==> src/rtl/decode_pkg.sv <==
// decode_pkg: opcodes, exception codes and instruction formats
// shared by the decode stage and its immediate generator.
package decode_pkg;

    localparam int EX_W = 4;

    localparam logic [6:0] OP_LUI      = 7'b0110111;
    localparam logic [6:0] OP_AUIPC    = 7'b0010111;
    localparam logic [6:0] OP_JAL      = 7'b1101111;
    localparam logic [6:0] OP_JALR     = 7'b1100111;
    localparam logic [6:0] OP_BRANCH   = 7'b1100011;
    localparam logic [6:0] OP_LOAD     = 7'b0000011;
    localparam logic [6:0] OP_STORE    = 7'b0100011;
    localparam logic [6:0] OP_IMM      = 7'b0010011;
    localparam logic [6:0] OP_OP       = 7'b0110011;
    localparam logic [6:0] OP_MISC_MEM = 7'b0001111;
    localparam logic [6:0] OP_SYSTEM   = 7'b1110011;

    localparam logic [EX_W-1:0] EX_ILLEGAL_INSTR = 4'd2;
    localparam logic [EX_W-1:0] EX_BREAKPOINT    = 4'd3;
    localparam logic [EX_W-1:0] EX_ECALL_M       = 4'd11;

    localparam logic [31:0] INSTR_ECALL  = 32'h0000_0073;
    localparam logic [31:0] INSTR_EBREAK = 32'h0010_0073;

    typedef enum logic [2:0] {
        FMT_R,
        FMT_I,
        FMT_S,
        FMT_B,
        FMT_U,
        FMT_J,
        FMT_X
    } fmt_e;

    // FMT_X marks an opcode outside RV32I (also catches instr[1:0] != 2'b11)
    function automatic fmt_e fmt_of(input logic [6:0] op);
        fmt_e f;
        case (op)
            OP_LUI, OP_AUIPC:  f = FMT_U;
            OP_JAL:            f = FMT_J;
            OP_BRANCH:         f = FMT_B;
            OP_STORE:          f = FMT_S;
            OP_OP:             f = FMT_R;
            OP_JALR, OP_LOAD, OP_IMM,
            OP_MISC_MEM, OP_SYSTEM: f = FMT_I;
            default:           f = FMT_X;
        endcase
        return f;
    endfunction

endpackage

==> src/rtl/decode_stage_imm_gen.sv <==
// decode_stage_imm_gen: instruction format classification and
// sign-extended RV32I immediate generation.
module decode_stage_imm_gen
    import decode_pkg::*;
(
    input  logic [31:0] instr,
    output logic [31:0] imm,
    output fmt_e        fmt
);

    logic s;

    assign s   = instr[31];
    assign fmt = fmt_of(instr[6:0]);

    always_comb begin
        imm = '0;
        case (fmt)
            FMT_I: imm = {{20{s}}, instr[31:20]};
            FMT_S: imm = {{20{s}}, instr[31:25], instr[11:7]};
            FMT_B: imm = {{19{s}}, s, instr[7], instr[30:25],
                          instr[11:8], 1'b0};
            FMT_U: imm = {instr[31:12], 12'b0};
            FMT_J: imm = {{11{s}}, s, instr[19:12], instr[20],
                          instr[30:21], 1'b0};
            default: imm = '0;
        endcase
    end

endmodule

==> src/rtl/decode_stage.sv <==
// decode_stage: RV32I decode, register read with writeback bypass,
// load-use hazard detection and registered decode packet.
module decode_stage
    import decode_pkg::*;
#(
    parameter int REG_AW = 5,
    parameter int XLEN   = 32
) (
    input  logic              clk,
    input  logic              reset,
    input  logic [XLEN-1:0]   instr_in,
    input  logic [XLEN-1:0]   pc_in,
    input  logic [EX_W-1:0]   ex_in,
    input  logic              ex_valid_in,
    input  logic              valid_in,
    input  logic              stall_in,
    input  logic              flush,
    output logic              stall_out,
    output logic [REG_AW-1:0] rs1_addr,
    output logic [REG_AW-1:0] rs2_addr,
    input  logic [XLEN-1:0]   rs1_data,
    input  logic [XLEN-1:0]   rs2_data,
    input  logic              wb_en,
    input  logic [REG_AW-1:0] wb_rd,
    input  logic [XLEN-1:0]   wb_data,
    output logic [XLEN-1:0]   pc_out,
    output logic [6:0]        opcode_out,
    output logic [2:0]        funct3_out,
    output logic              funct7b5_out,
    output logic [REG_AW-1:0] rd_out,
    output logic [XLEN-1:0]   op1_out,
    output logic [XLEN-1:0]   op2_out,
    output logic [XLEN-1:0]   imm_out,
    output logic [EX_W-1:0]   exception,
    output logic              exception_valid,
    output logic              pipeline_valid
);

    logic [XLEN-1:0]   imm;
    fmt_e              fmt;
    logic              use_rs1;
    logic              use_rs2;
    logic              hazard;
    logic [EX_W-1:0]   ex_nxt;
    logic              exv_nxt;
    logic [REG_AW-1:0] rd_nxt;

    decode_stage_imm_gen u_imm_gen (
        .instr (instr_in),
        .imm   (imm),
        .fmt   (fmt)
    );

    assign rs1_addr = instr_in[19:15];
    assign rs2_addr = instr_in[24:20];

    assign use_rs1 = !(fmt inside {FMT_U, FMT_J});
    assign use_rs2 = fmt inside {FMT_R, FMT_S, FMT_B};

    // load in the packet register feeding the instruction now at fetch
    assign hazard = pipeline_valid && (opcode_out == OP_LOAD)
                 && (rd_out != '0) && valid_in
                 && ((use_rs1 && rd_out == rs1_addr)
                  || (use_rs2 && rd_out == rs2_addr));

    assign stall_out = !flush && (stall_in || hazard);

    always_comb begin
        ex_nxt  = '0;
        exv_nxt = 1'b1;
        priority case (1'b1)
            ex_valid_in:              ex_nxt  = ex_in;
            fmt == FMT_X:             ex_nxt  = EX_ILLEGAL_INSTR;
            instr_in == INSTR_ECALL:  ex_nxt  = EX_ECALL_M;
            instr_in == INSTR_EBREAK: ex_nxt  = EX_BREAKPOINT;
            default:                  exv_nxt = 1'b0;
        endcase
    end

    assign rd_nxt = (exv_nxt || fmt inside {FMT_S, FMT_B})
                  ? '0 : instr_in[11:7];

    function automatic logic [XLEN-1:0] bypass(
        input logic [REG_AW-1:0] a,
        input logic [XLEN-1:0]   d
    );
        if (a == '0)
            return '0;
        if (wb_en && wb_rd == a)
            return wb_data;
        return d;
    endfunction

    always_ff @(posedge clk) begin
        if (reset) begin
            pipeline_valid  <= 1'b0;
            exception_valid <= 1'b0;
            exception       <= '0;
            pc_out          <= '0;
            opcode_out      <= '0;
            funct3_out      <= '0;
            funct7b5_out    <= 1'b0;
            rd_out          <= '0;
            op1_out         <= '0;
            op2_out         <= '0;
            imm_out         <= '0;
        end else if (flush) begin
            pipeline_valid  <= 1'b0;
            exception_valid <= 1'b0;
        end else if (!stall_in) begin
            if (hazard || !valid_in) begin
                pipeline_valid  <= 1'b0;
                exception_valid <= 1'b0;
            end else begin
                pipeline_valid  <= 1'b1;
                exception_valid <= exv_nxt;
                exception       <= ex_nxt;
                pc_out          <= pc_in;
                opcode_out      <= instr_in[6:0];
                funct3_out      <= instr_in[14:12];
                funct7b5_out    <= instr_in[30];
                rd_out          <= rd_nxt;
                op1_out         <= bypass(rs1_addr, rs1_data);
                op2_out         <= bypass(rs2_addr, rs2_data);
                imm_out         <= imm;
            end
        end
    end

endmodule

==> config.mk <==
export PLATFORM = ihp-sg13g2
export DESIGN_NAME = decode_stage
export DESIGN_NICKNAME = d
export VERILOG_FILES = /design/src/rtl/decode_pkg.sv /design/src/rtl/decode_stage_imm_gen.sv /design/src/rtl/decode_stage.sv
export SDC_FILE = /design/constraint.sdc
export NUM_CORES = 1
export LEC_CHECK = 0
export ABC_AREA = 1
export BUFFER_PORTS_ARGS = -buffer_cell sg13g2_buf_2
export CAP_MARGIN = 20
export CORE_MARGIN = 20
export CORE_UTILIZATION = 58
export CTS_BUF_LIST = sg13g2_buf_4
export CTS_CLUSTER_DIAMETER = 30
export DETAILED_ROUTE_END_ITERATION = 10
export PLACE_DENSITY = 0.89
export SYNTH_ARGS = -nofsm -noshare
export SYNTH_HDL_FRONTEND = slang
export SYNTH_SLANG_ARGS = --single-unit
==> constraint.sdc <==
create_clock -name clk -period 2.6 [get_ports clk]
set_clock_uncertainty 0.1 [all_clocks]
set_input_delay 0.52 -clock clk [delete_from_list [all_inputs] [get_ports clk]]
set_output_delay 0.52 -clock clk [all_outputs]
set_load 0.05 [all_outputs]
==> qor.yml, run 1 <==
cts:
  cts-resized-gates: 0
  hold_buffers: 0
  tritoncts: "done"
  insertion_delay_ns: 0.40
  cts_setup_buffers: 0
  cts.sink_count: 150
  clk_path_buf_depth: 3
  root_buffer: "buf_4"
  htree_levels: 5
  cts_made_buffers: 49
  path_clk_slew_ns: 0.04
worst_setup_path:
  cp.arrival_ns: 1.52
  cp.required_ns: 1.98
  setup.worst_path.class: "in -> out"
  rr_worst_depth: 10
  worstReg2RegStart: "opcode_out[2]$_SDFFE_PP0P_"
  crit_path_end_kind: "primary output"
  reg2reg_slack_ns: 0.79
  crit_fanout: 5
  r2r_end: "op2_out[4]$_SDFFE_PP0P_"
  crit_start: "instr_in[3]"
  cp-start-kind: "input pin"
  crit_end: "stall_out"
job:
  drv_cap: 0
global_route:
  grt_pass1_vias: 9089
  busiest_layer: "Metal2"
  antenna_found_initial: 0
  metal3_usage_pct: 18.8
  grt_max_degree: 17
  overflow: 0
  grt_use_metal4_pct: 0.977
  grt_pass1_wl_um: 66200
  metal2_usage_pct: 34.2
  grt_util_all_layers_pct: 13.0
synthesis:
  syn_avg_cell_area_um2: 15.5
  yosys_register_bits: 150
  synth_top_cell_area_share_pct: 42.4
  syn-instance-count: 1119
  syn_area_mm2: 0.0173
  post-synth-top-area-cell: "dfrbpq_1"
  synth_cell_type_count: 30
  seq_area_frac_synth_pct: 42.4
  synthTopCellsByArea: "dfrbpq_1, nor2_2, nor2_1, nor3_2, nor3_1"
  yosysWarnings: 1
sta:
  drv_slew: 0
  hold_viol_final: 0
  max_slew_margin_pct: 87.2
  post-route-min-period_ns: 2.14
  fin_crit_sh_pct: 82.4
  drv_fanout: 1
  fmax_mhz: 467
  finalSetupTns_ns: 0
  rsz0062_at_grt: "no"
  tightest_slew_ns: 0.322
  setup_viol: 0
floorplanning:
  fp.dieH_um: 213
  die_w_um: 213
  die_area_mm2: 0.0453
  start_util_pct: 59.1
  core_area_mm2: 0.0293
  num_rows: 45
  num_io_pins: 337
  n_tap_cell: 0
pwr:
  seqPwrFrac_pct: 60.7
  power_frac_comb_pct: 15.1
  worst_ir_drop_vdd_mv: 3.78
  p_total_mw: 5.44
  power_density_mw_per_mm2: 253
  swShare_pct: 22.2
  p_int_mw: 4.23
  switchingPower_mw: 1.21
  p_clk_share_pct: 24.2
  leakagePower_nw: 623
status:
  status: "finished, violations left"
  violations: "max-fanout violations"
min_path:
  hp-class: "in -> reg"
drt:
  drtIter0Drc: 518
  metal2_length_um: 24100
  vias_per_cell: 5.40
  wire_per_inst_um: 27.0
  vias: 9127
  routed_wl_um: 45600
  dr.pass1.iters: 5
  drc: 0
  wl_metal3_um: 18300
  drtAntennaViolNets: 0
  wl_metal4_um: 3100
final_layout:
  layout.nets: 1858
  synthToLayoutAreaGrowth_pct: 24.1
  post_route_cells_drive_above_1_share_pct: 41.5
  antenna_cells: 0
placed_design:
  port_buffers: 336
  gp_congestion: 0.595
  dp_hpwl_um: 38700
## synthesized netlist by cell type, drive strengths merged
library cell and n:
dfrbpq 150, xor2 7, nor4 4, a22oi 5
nand2b 24, nand2 99, nor2 420, nor2b 8
nor3 170, inv 53, nand4 2, xnor2 7
tiehi 1, buf 91, o21ai 33, a21oi 29
nand3b 2, nand3 14
## power by group through the flow
stage / sequential [mW] / combinational, mW / clock [mW]
after floorplan: 3.50 / 0.391 / 0
after global placement: 3.33 / 0.798 / 0
after detailed placement: 3.34 / 0.813 / 0
after CTS: 3.30 / 0.816 / 1.32
after global routing: 3.31 / 0.881 / 1.43
final: 3.30 / 0.821 / 1.31
## cell type report
| cell class | count | area [um^2] |
|---|---|---|
| clock buffers | 49 | 711 |
| clock inverters | 10 | 54.4 |
| fillers | 1378 | 7800 |
| inverters | 53 | 305 |
| multi-input cells | 824 | 8050 |
| flip-flops and latches | 150 | 7350 |
| tie cells | 150 | 1090 |
| repair buffers | 454 | 3960 |
## placed cells by master, fill, tap and decap left out, types with 24 or more instances in the layout
cell type  Yosys  routed
inv_1         50      60
buf_1         43     109
nor2_1       235     235
o21ai_1       33      33
nand2_1       75      75
nor3_2        76      76
dfrbpq_1     150     150
nor3_1        94      94
nand2_2       24      24
a21oi_1       26      26
buf_2         11     342
tiehi          1     150
buf_4          1      50
nor2_2       185     185
## kinds of logic after synthesis
kind of cell	share of synthesized area (%)
compound gates	3.65
xor+xnor	1.17
buf+inv	11.1
flops	42.4
other cells	0.0419
simple gates	41.6
## stage by stage
stage | utilization [%] | cell area (um^2) | hold WS [ns] | cells | worst slack [ns]
6_report | 73.4 | 21500 | 0.199 | 1690 | 0.459
3_5_place_dp | 70.8 | 20700 | 0.194 | 1631 | 0.342
2_1_floorplan | - | 18400 | 0.320 | 1268 | 0.607
3_3_place_gp | 70.8 | 20700 | 0.193 | 1631 | 0.444
4_1_cts | 73.4 | 21500 | 0.178 | 1690 | 0.484
5_1_grt | 73.4 | 21500 | 0.152 | 1690 | 0.352
## state kept, by name, summed over array words and instances, names as in the netlist
name	cells
pipeline_valid	1
opcode_out	7
exception	4
funct3_out	3
exception_valid	1
op1_out	32
op2_out	32
funct7b5_out	1
rd_out	5
pc_out	32
imm_out	32
## worst max-delay path, stage by stage
cell and delay (ns):
buf_2 0.09, nor2_2 0.10, nand3_1 0.16, nor2_1 0.12
nand3_1 0.12, nand2_2 0.06, nand2_2 0.07, a21oi_1 0.11
buf_2 0.18
## how the worst min path moves through the flow
stage	start	to	cells past startpoint
after floorplan	pipeline_valid$_SDFFE_PP0N_	pipeline_valid$_SDFFE_PP0N_	2
after global routing	pc_in[5]	pc_out[5]$_SDFFE_PP0P_	3
final	pc_in[7]	pc_out[7]$_SDFFE_PP0P_	3
after CTS	pc_in[7]	pc_out[7]$_SDFFE_PP0P_	3
after detailed placement	exception_valid$_SDFFE_PP0N_	exception_valid$_SDFFE_PP0N_	2
after global placement	exception_valid$_SDFFE_PP0N_	exception_valid$_SDFFE_PP0N_	2
## layer usage
metal / vias up / part of all wire, %
Metal5: - / 0.081
Metal4: 6 / 6.8
Metal2: 4109 / 53
Metal1: 4650 / -
Metal3: 362 / 40
No activity file was read; power rests on OpenSTA's default activity.
==> run 2, diff against run 1 <==
--- a/config.mk
+++ b/config.mk
@@ -9,11 +9,11 @@
 export BUFFER_PORTS_ARGS = -buffer_cell sg13g2_buf_2
 export CAP_MARGIN = 20
 export CORE_MARGIN = 20
-export CORE_UTILIZATION = 58
+export CORE_UTILIZATION = 49
 export CTS_BUF_LIST = sg13g2_buf_4
 export CTS_CLUSTER_DIAMETER = 30
 export DETAILED_ROUTE_END_ITERATION = 10
-export PLACE_DENSITY = 0.89
+export PLACE_DENSITY = 0.8
 export SYNTH_ARGS = -nofsm -noshare
 export SYNTH_HDL_FRONTEND = slang
 export SYNTH_SLANG_ARGS = --single-unit
==> constraint.sdc (replaced) <==
create_clock -name clk -period 1.75 [get_ports clk]
set_clock_uncertainty 0.1 [all_clocks]
set_input_delay 0.35 -clock clk [delete_from_list [all_inputs] [get_ports clk]]
set_output_delay 0.35 -clock clk [all_outputs]
set_load 0.05 [all_outputs]
==> run 2 against run 1 <==
The run still ends with max-fanout violations unresolved; critical path depth is 1 lower; clock-buffer cell count stayed put; first-iteration DRC count rose by 17%; sequential power is 49% higher; design area rose by 6.3%; global-route usage fell by 1.2 points; worst setup slack got worse by 0.44 ns; combinational power up 61%; die area grew 15%; cell count rose by 4.2%; clock power grew 50%.
==> qor.yml, run 2 (synthesis gave the netlist of run 1 again) <==
final_layout:
  multi_input_area_mm2: 0.00808
  layout.nets: 1929
  antenna_cells: 0
  final_common_cell: "buf_2"
  fin_area_mm2: 0.0229
  fin_cells: 1761
  post_route_cells_drive_above_1_share_pct: 44.0
  synthToLayoutAreaGrowth_pct: 32.0
  fillerInstances: 1852
  most-common-layout-cells: "buf_2, nor2_1, nor2_2"
  seqCellArea_mm2: 0.00736
worst_setup_path:
  rr_worst_depth: 14
  crit_end: "stall_out"
  cp-start-kind: "register"
  cp.required_ns: 1.30
  crit_start: "rd_out[4]$_SDFFE_PP0P_"
  worstReg2RegStart: "rd_out[4]$_SDFFE_PP0P_"
  crit_path_end_kind: "primary output"
  reg2reg_slack_ns: 0.08
  r2r_end: "rd_out[2]$_SDFFE_PP0P_"
  crit_fanout: 4
  cp.arrival_ns: 1.28
  setup.worst_path.class: "reg -> out"
floorplanning:
  n_tap_cell: 0
  die_w_um: 228
  start_util_pct: 49.9
  core_area_mm2: 0.0348
  num_rows: 49
  fp.dieH_um: 228
  die_area_mm2: 0.0520
  num_io_pins: 337
sta:
  fin_ws_ns: 0.0169
  tightest_slew_ns: 0.267
  fin_crit_sh_pct: 99.0
  hold_slack_ns: 0.0389
  drv_slew: 0
  rsz0062_at_grt: "yes"
  post-route-min-period_ns: 1.73
  finalSetupTns_ns: 0
  setup_viol: 0
  max_slew_margin_pct: 89.3
  hold_viol_final: 0
  drv_fanout: 1
  fmax_mhz: 577
min_path:
  hp-class: "in -> reg"
global_route:
  antenna_found_initial: 0
  overflow: 0
  grt_max_degree: 17
  grt_pass1_wl_um: 69000
  grt_pass1_vias: 9373
  grt_util_all_layers_pct: 11.8
drt:
  wl_metal4_um: 2230
  metal2_length_um: 26000
  drc: 0
  vias_per_cell: 5.27
  drtIter0Drc: 606
  dr.pass1.iters: 5
  drtAntennaViolNets: 0
  routed_wl_um: 47600
  wire_per_inst_um: 27.0
  wl_metal3_um: 19400
  vias: 9276
job:
  drv_cap: 0
cts:
  path_clk_slew_ns: 0.04
  root_buffer: "buf_4"
  clk_path_buf_depth: 3
  htree_levels: 5
  cts_made_buffers: 49
  cts.sink_count: 150
  tritoncts: "done"
  insertion_delay_ns: 0.39
status:
  status: "finished, violations left"
  violations: "max-fanout violations"
pwr:
  leakagePower_nw: 886
  worst_ir_drop_vdd_mv: 4.10
  power_density_mw_per_mm2: 358
placed_design:
  gp_congestion: 0.575
  dp_slack_ns: -0.197
  port_buffers: 336
  dp_hpwl_um: 40100
  placed_cell_area_mm2: 0.0218
  dp_cells: 1682
==> run 2: cell types whose count changed in the layout (fill, tap and decap cells not counted), moves of 2 or more <==
cell / delta
buf_8: +39
buf_1: -3
buf_4: +3
a21oi_2: +2
dlygate4sd3_1: +12
dfrbpq_1: -7
buf_2: +20
dfrbpq_2: +7
a21oi_1: -2
==> run 2: final cells by class <==
cell class	instances	area share (%)
tie cells	150	4.76
inverters	53	1.33
clock buffers	49	3.11
multi-input cells	824	35.3
repair buffers	525	23.1
flip-flops and latches	150	32.2
clock inverters	10	0.238
==> run 2: per-stage QoR <==
stage	total power, mW	util (%)
6_report	8.19	65.8
5_1_grt	8.48	65.8
4_1_cts	8.19	65.1
3_5_place_dp	6.24	62.7
3_3_place_gp	6.22	62.7
2_1_floorplan	5.79	-
==> run 2: critical path, cell delays in order, from the launching register on <==
cell	delay [ns]
dfrbpq_2	0.21
buf_1	0.08
xor2_1	0.12
nor3_2	0.12
nand2_2	0.06
nand2_2	0.05
nand2_2	0.07
a21oi_2	0.08
buf_8	0.10
==> run 2: layer usage <==
layer	vias to the layer above	share of wire, %	global-route usage [%]
Metal1	4795	-	-
Metal2	4181	55	30.6
Metal3	298	41	17.7
Metal4	2	4.7	0.485
Metal5	-	0.0084	0
==> run 2: what timing repair did <==
action,CTS,global route
pin swaps,1,4
hold buffers,0,12
resized for setup,13,2
hold endpoints to repair,0,12
setup buffers,4,5
setup endpoints to repair,1,2
cloned,0,0
==> run 2: how the worst min path moves through the flow <==
stage,start,to,cells past startpoint
floorplan,pipeline_valid$_SDFFE_PP0N_,pipeline_valid$_SDFFE_PP0N_,2
global route,pc_in[20],pc_out[20]$_SDFFE_PP0P_,3
CTS,pc_in[5],pc_out[5]$_SDFFE_PP0P_,3
detailed placement,op1_out[12]$_SDFFE_PP0P_,op1_out[12]$_SDFFE_PP0P_,2
finish,pc_in[4],pc_out[4]$_SDFFE_PP0P_,3
global placement,pc_out[15]$_SDFFE_PP0P_,pc_out[15]$_SDFFE_PP0P_,2
==> run 2: where the power goes <==
group | switching [mW] | internal [mW]
registers | 0.0708 | 4.83
logic | 0.833 | 0.491
clock network | 0.923 | 1.04
==> run 3, diff against run 2 <==
--- a/config.mk
+++ b/config.mk
@@ -6,13 +6,13 @@
 export NUM_CORES = 1
 export LEC_CHECK = 0
 export ABC_AREA = 1
-export BUFFER_PORTS_ARGS = -buffer_cell sg13g2_buf_2
 export CAP_MARGIN = 20
 export CORE_MARGIN = 20
-export CORE_UTILIZATION = 49
+export CORE_UTILIZATION = 59
 export CTS_BUF_LIST = sg13g2_buf_4
 export CTS_CLUSTER_DIAMETER = 30
 export DETAILED_ROUTE_END_ITERATION = 10
+export DONT_BUFFER_PORTS = 1
 export PLACE_DENSITY = 0.8
 export SYNTH_ARGS = -nofsm -noshare
 export SYNTH_HDL_FRONTEND = slang
==> run 3 against run 2 <==
The run ends with negative hold slack, max-fanout violations, negative setup slack unresolved; cell count fell by 19%; critical path type unchanged; wire length fell by 5.2%; clock power barely moved; fmax fell by 1.7%; global-route usage rose by 1.2 points; non-clock buffer count fell by 335; critical path depth did not move; critical endpoint unchanged; largest cell class unchanged.
==> qor.yml, run 3 (synthesis gave the netlist of run 1 again) <==
sta:
  setup_viol: 1
  fin_ws_ns: -0.0134
  hold_slack_ns: -0.0389
  drv_slew: 0
  fmax_mhz: 567
  fin_crit_sh_pct: 101
  rsz0062_at_grt: "yes"
  post-route-min-period_ns: 1.76
  drv_fanout: 2
  finalSetupTns_ns: -0.0134
  hold_viol_final: 21
  tightest_slew_ns: 0.322
  max_slew_margin_pct: 87.2
worst_setup_path:
  setup.worst_path.class: "reg -> out"
  rr_worst_depth: 13
  worstReg2RegStart: "rd_out[3]$_SDFFE_PP0P_"
  crit_end: "stall_out"
  reg2reg_slack_ns: 0.07
  cp.arrival_ns: 1.31
  r2r_end: "rd_out[4]$_SDFFE_PP0P_"
  crit_start: "rd_out[1]$_SDFFE_PP0P_"
  crit_fanout: 5
  cp-start-kind: "register"
  crit_path_end_kind: "primary output"
  cp.required_ns: 1.30
floorplanning:
  die_area_mm2: 0.0447
  num_io_pins: 337
  die_w_um: 211
  n_tap_cell: 0
  fp.dieH_um: 211
  start_util_pct: 61.0
  core_area_mm2: 0.0284
  num_rows: 44
final_layout:
  final_common_cell: "nor2_1"
  synthToLayoutAreaGrowth_pct: 15.6
  fin_util_pct: 70.5
  fillerInstances: 1339
  post_route_cells_drive_above_1_share_pct: 30.1
  antenna_cells: 0
  layout.nets: 1594
  most-common-layout-cells: "nor2_1, nor2_2, tiehi"
global_route:
  antenna_found_initial: 0
  grt_pass1_vias: 8252
  grt_pass1_wl_um: 64800
  overflow: 0
  grt_util_all_layers_pct: 13.0
  grt_max_degree: 108
placed_design:
  gp_congestion: 0.608
  port_buffers: 0
  dp_hpwl_um: 34800
pwr:
  worst_ir_drop_vdd_mv: 4.07
  power_density_mw_per_mm2: 394
  leakagePower_nw: 655
  p_total_mw: 7.89
cts:
  cts_made_buffers: 49
  tritoncts: "done"
  cts.sink_count: 150
  path_clk_slew_ns: 0.05
  clk_path_buf_depth: 3
  insertion_delay_ns: 0.40
  htree_levels: 5
  root_buffer: "buf_4"
min_path:
  hp-class: "in -> reg"
drt:
  dr.pass1.iters: 4
  vias_per_cell: 5.87
  drtAntennaViolNets: 0
  wire_per_inst_um: 31.7
  routed_wl_um: 45200
  vias: 8377
  drtIter0Drc: 486
  drc: 0
status:
  status: "finished, violations left"
  violations: "negative hold slack, max-fanout violations, negative setup slack"
job:
  drv_cap: 0
-- run 3: critical path, cell delays in order (launching register included) --
cell and delay, ns:
dfrbpq_2 0.23, xnor2_1 0.11, nand2_1 0.09, nor3_2 0.11, nand2_2 0.07, nand2_2 0.04, nand2_2 0.07, a21oi_2 0.09
buf_8 0.11
-- run 3: stage by stage --
step	hold slack, ns	cells	cell area, um^2	setup slack (ns)
floorplan	0.320	1268	18400	0.0967
global placement	0.347	1297	18100	0.00346
detailed placement	0.348	1297	18100	-0.0840
CTS	0.00576	1420	19900	0.0102
global route	0.00460	1426	20000	-0.114
finish	-0.0389	1426	20000	-0.0134
-- run 3: worst min-delay path by stage --
| stage | slack [ns] | start | end | cells past startpoint |
|---|---|---|---|---|
| 2_1_floorplan | 0.32 | pipeline_valid$_SDFFE_PP0N_ | pipeline_valid$_SDFFE_PP0N_ | 2 |
| 3_3_place_gp | 0.35 | pc_out[4]$_SDFFE_PP0P_ | pc_out[4]$_SDFFE_PP0P_ | 2 |
| 3_5_place_dp | 0.35 | pc_out[25]$_SDFFE_PP0P_ | pc_out[25]$_SDFFE_PP0P_ | 2 |
| 4_1_cts | 0.006 | reset | op1_out[2]$_SDFFE_PP0P_ | 1 |
| 5_1_grt | 0.005 | reset | op2_out[19]$_SDFFE_PP0P_ | 1 |
| 6_report | -0.04 | reset | op2_out[19]$_SDFFE_PP0P_ | 1 |
-- run 3: final cells by class --
cell class	instances	area (um^2)	share of cell area, %
inverters	53	307	1.53
flip-flops and latches	150	7360	36.7
multi-input cells	824	8090	40.4
repair buffers	190	2430	12.1
clock buffers	49	711	3.55
clock inverters	10	54.4	0.272
tie cells	150	1090	5.43
-- run 3: repair_timing --
action                                 4_1_cts  5_1_grt
setup buffers                                6        4
setup endpoints to repair                    1        8
resized for setup                           10       15
hold buffers                                58        2
endpoints found under the hold margin       58       11
cloned                                       0        0
pin swaps                                    6        5
-- run 3: layer usage --
layer / vias to the layer above / track usage, % / routed length (um)
Metal3: 325 / 19.9 / 19500
Metal2: 3933 / 33.1 / 23300
Metal5: - / 0 / 23
Metal1: 4115 / - / -
Metal4: 4 / 0.544 / 2310
-- run 3: power breakdown --
| part | internal (mW) | switching [mW] | total [mW] |
|---|---|---|---|
| Sequential | 4.83 | 0.349 | 5.18 |
| Clock | 1.04 | 0.926 | 1.97 |
| Combinational | 0.329 | 0.412 | 0.741 |
| Total | 6.20 | 1.69 | 7.89 |
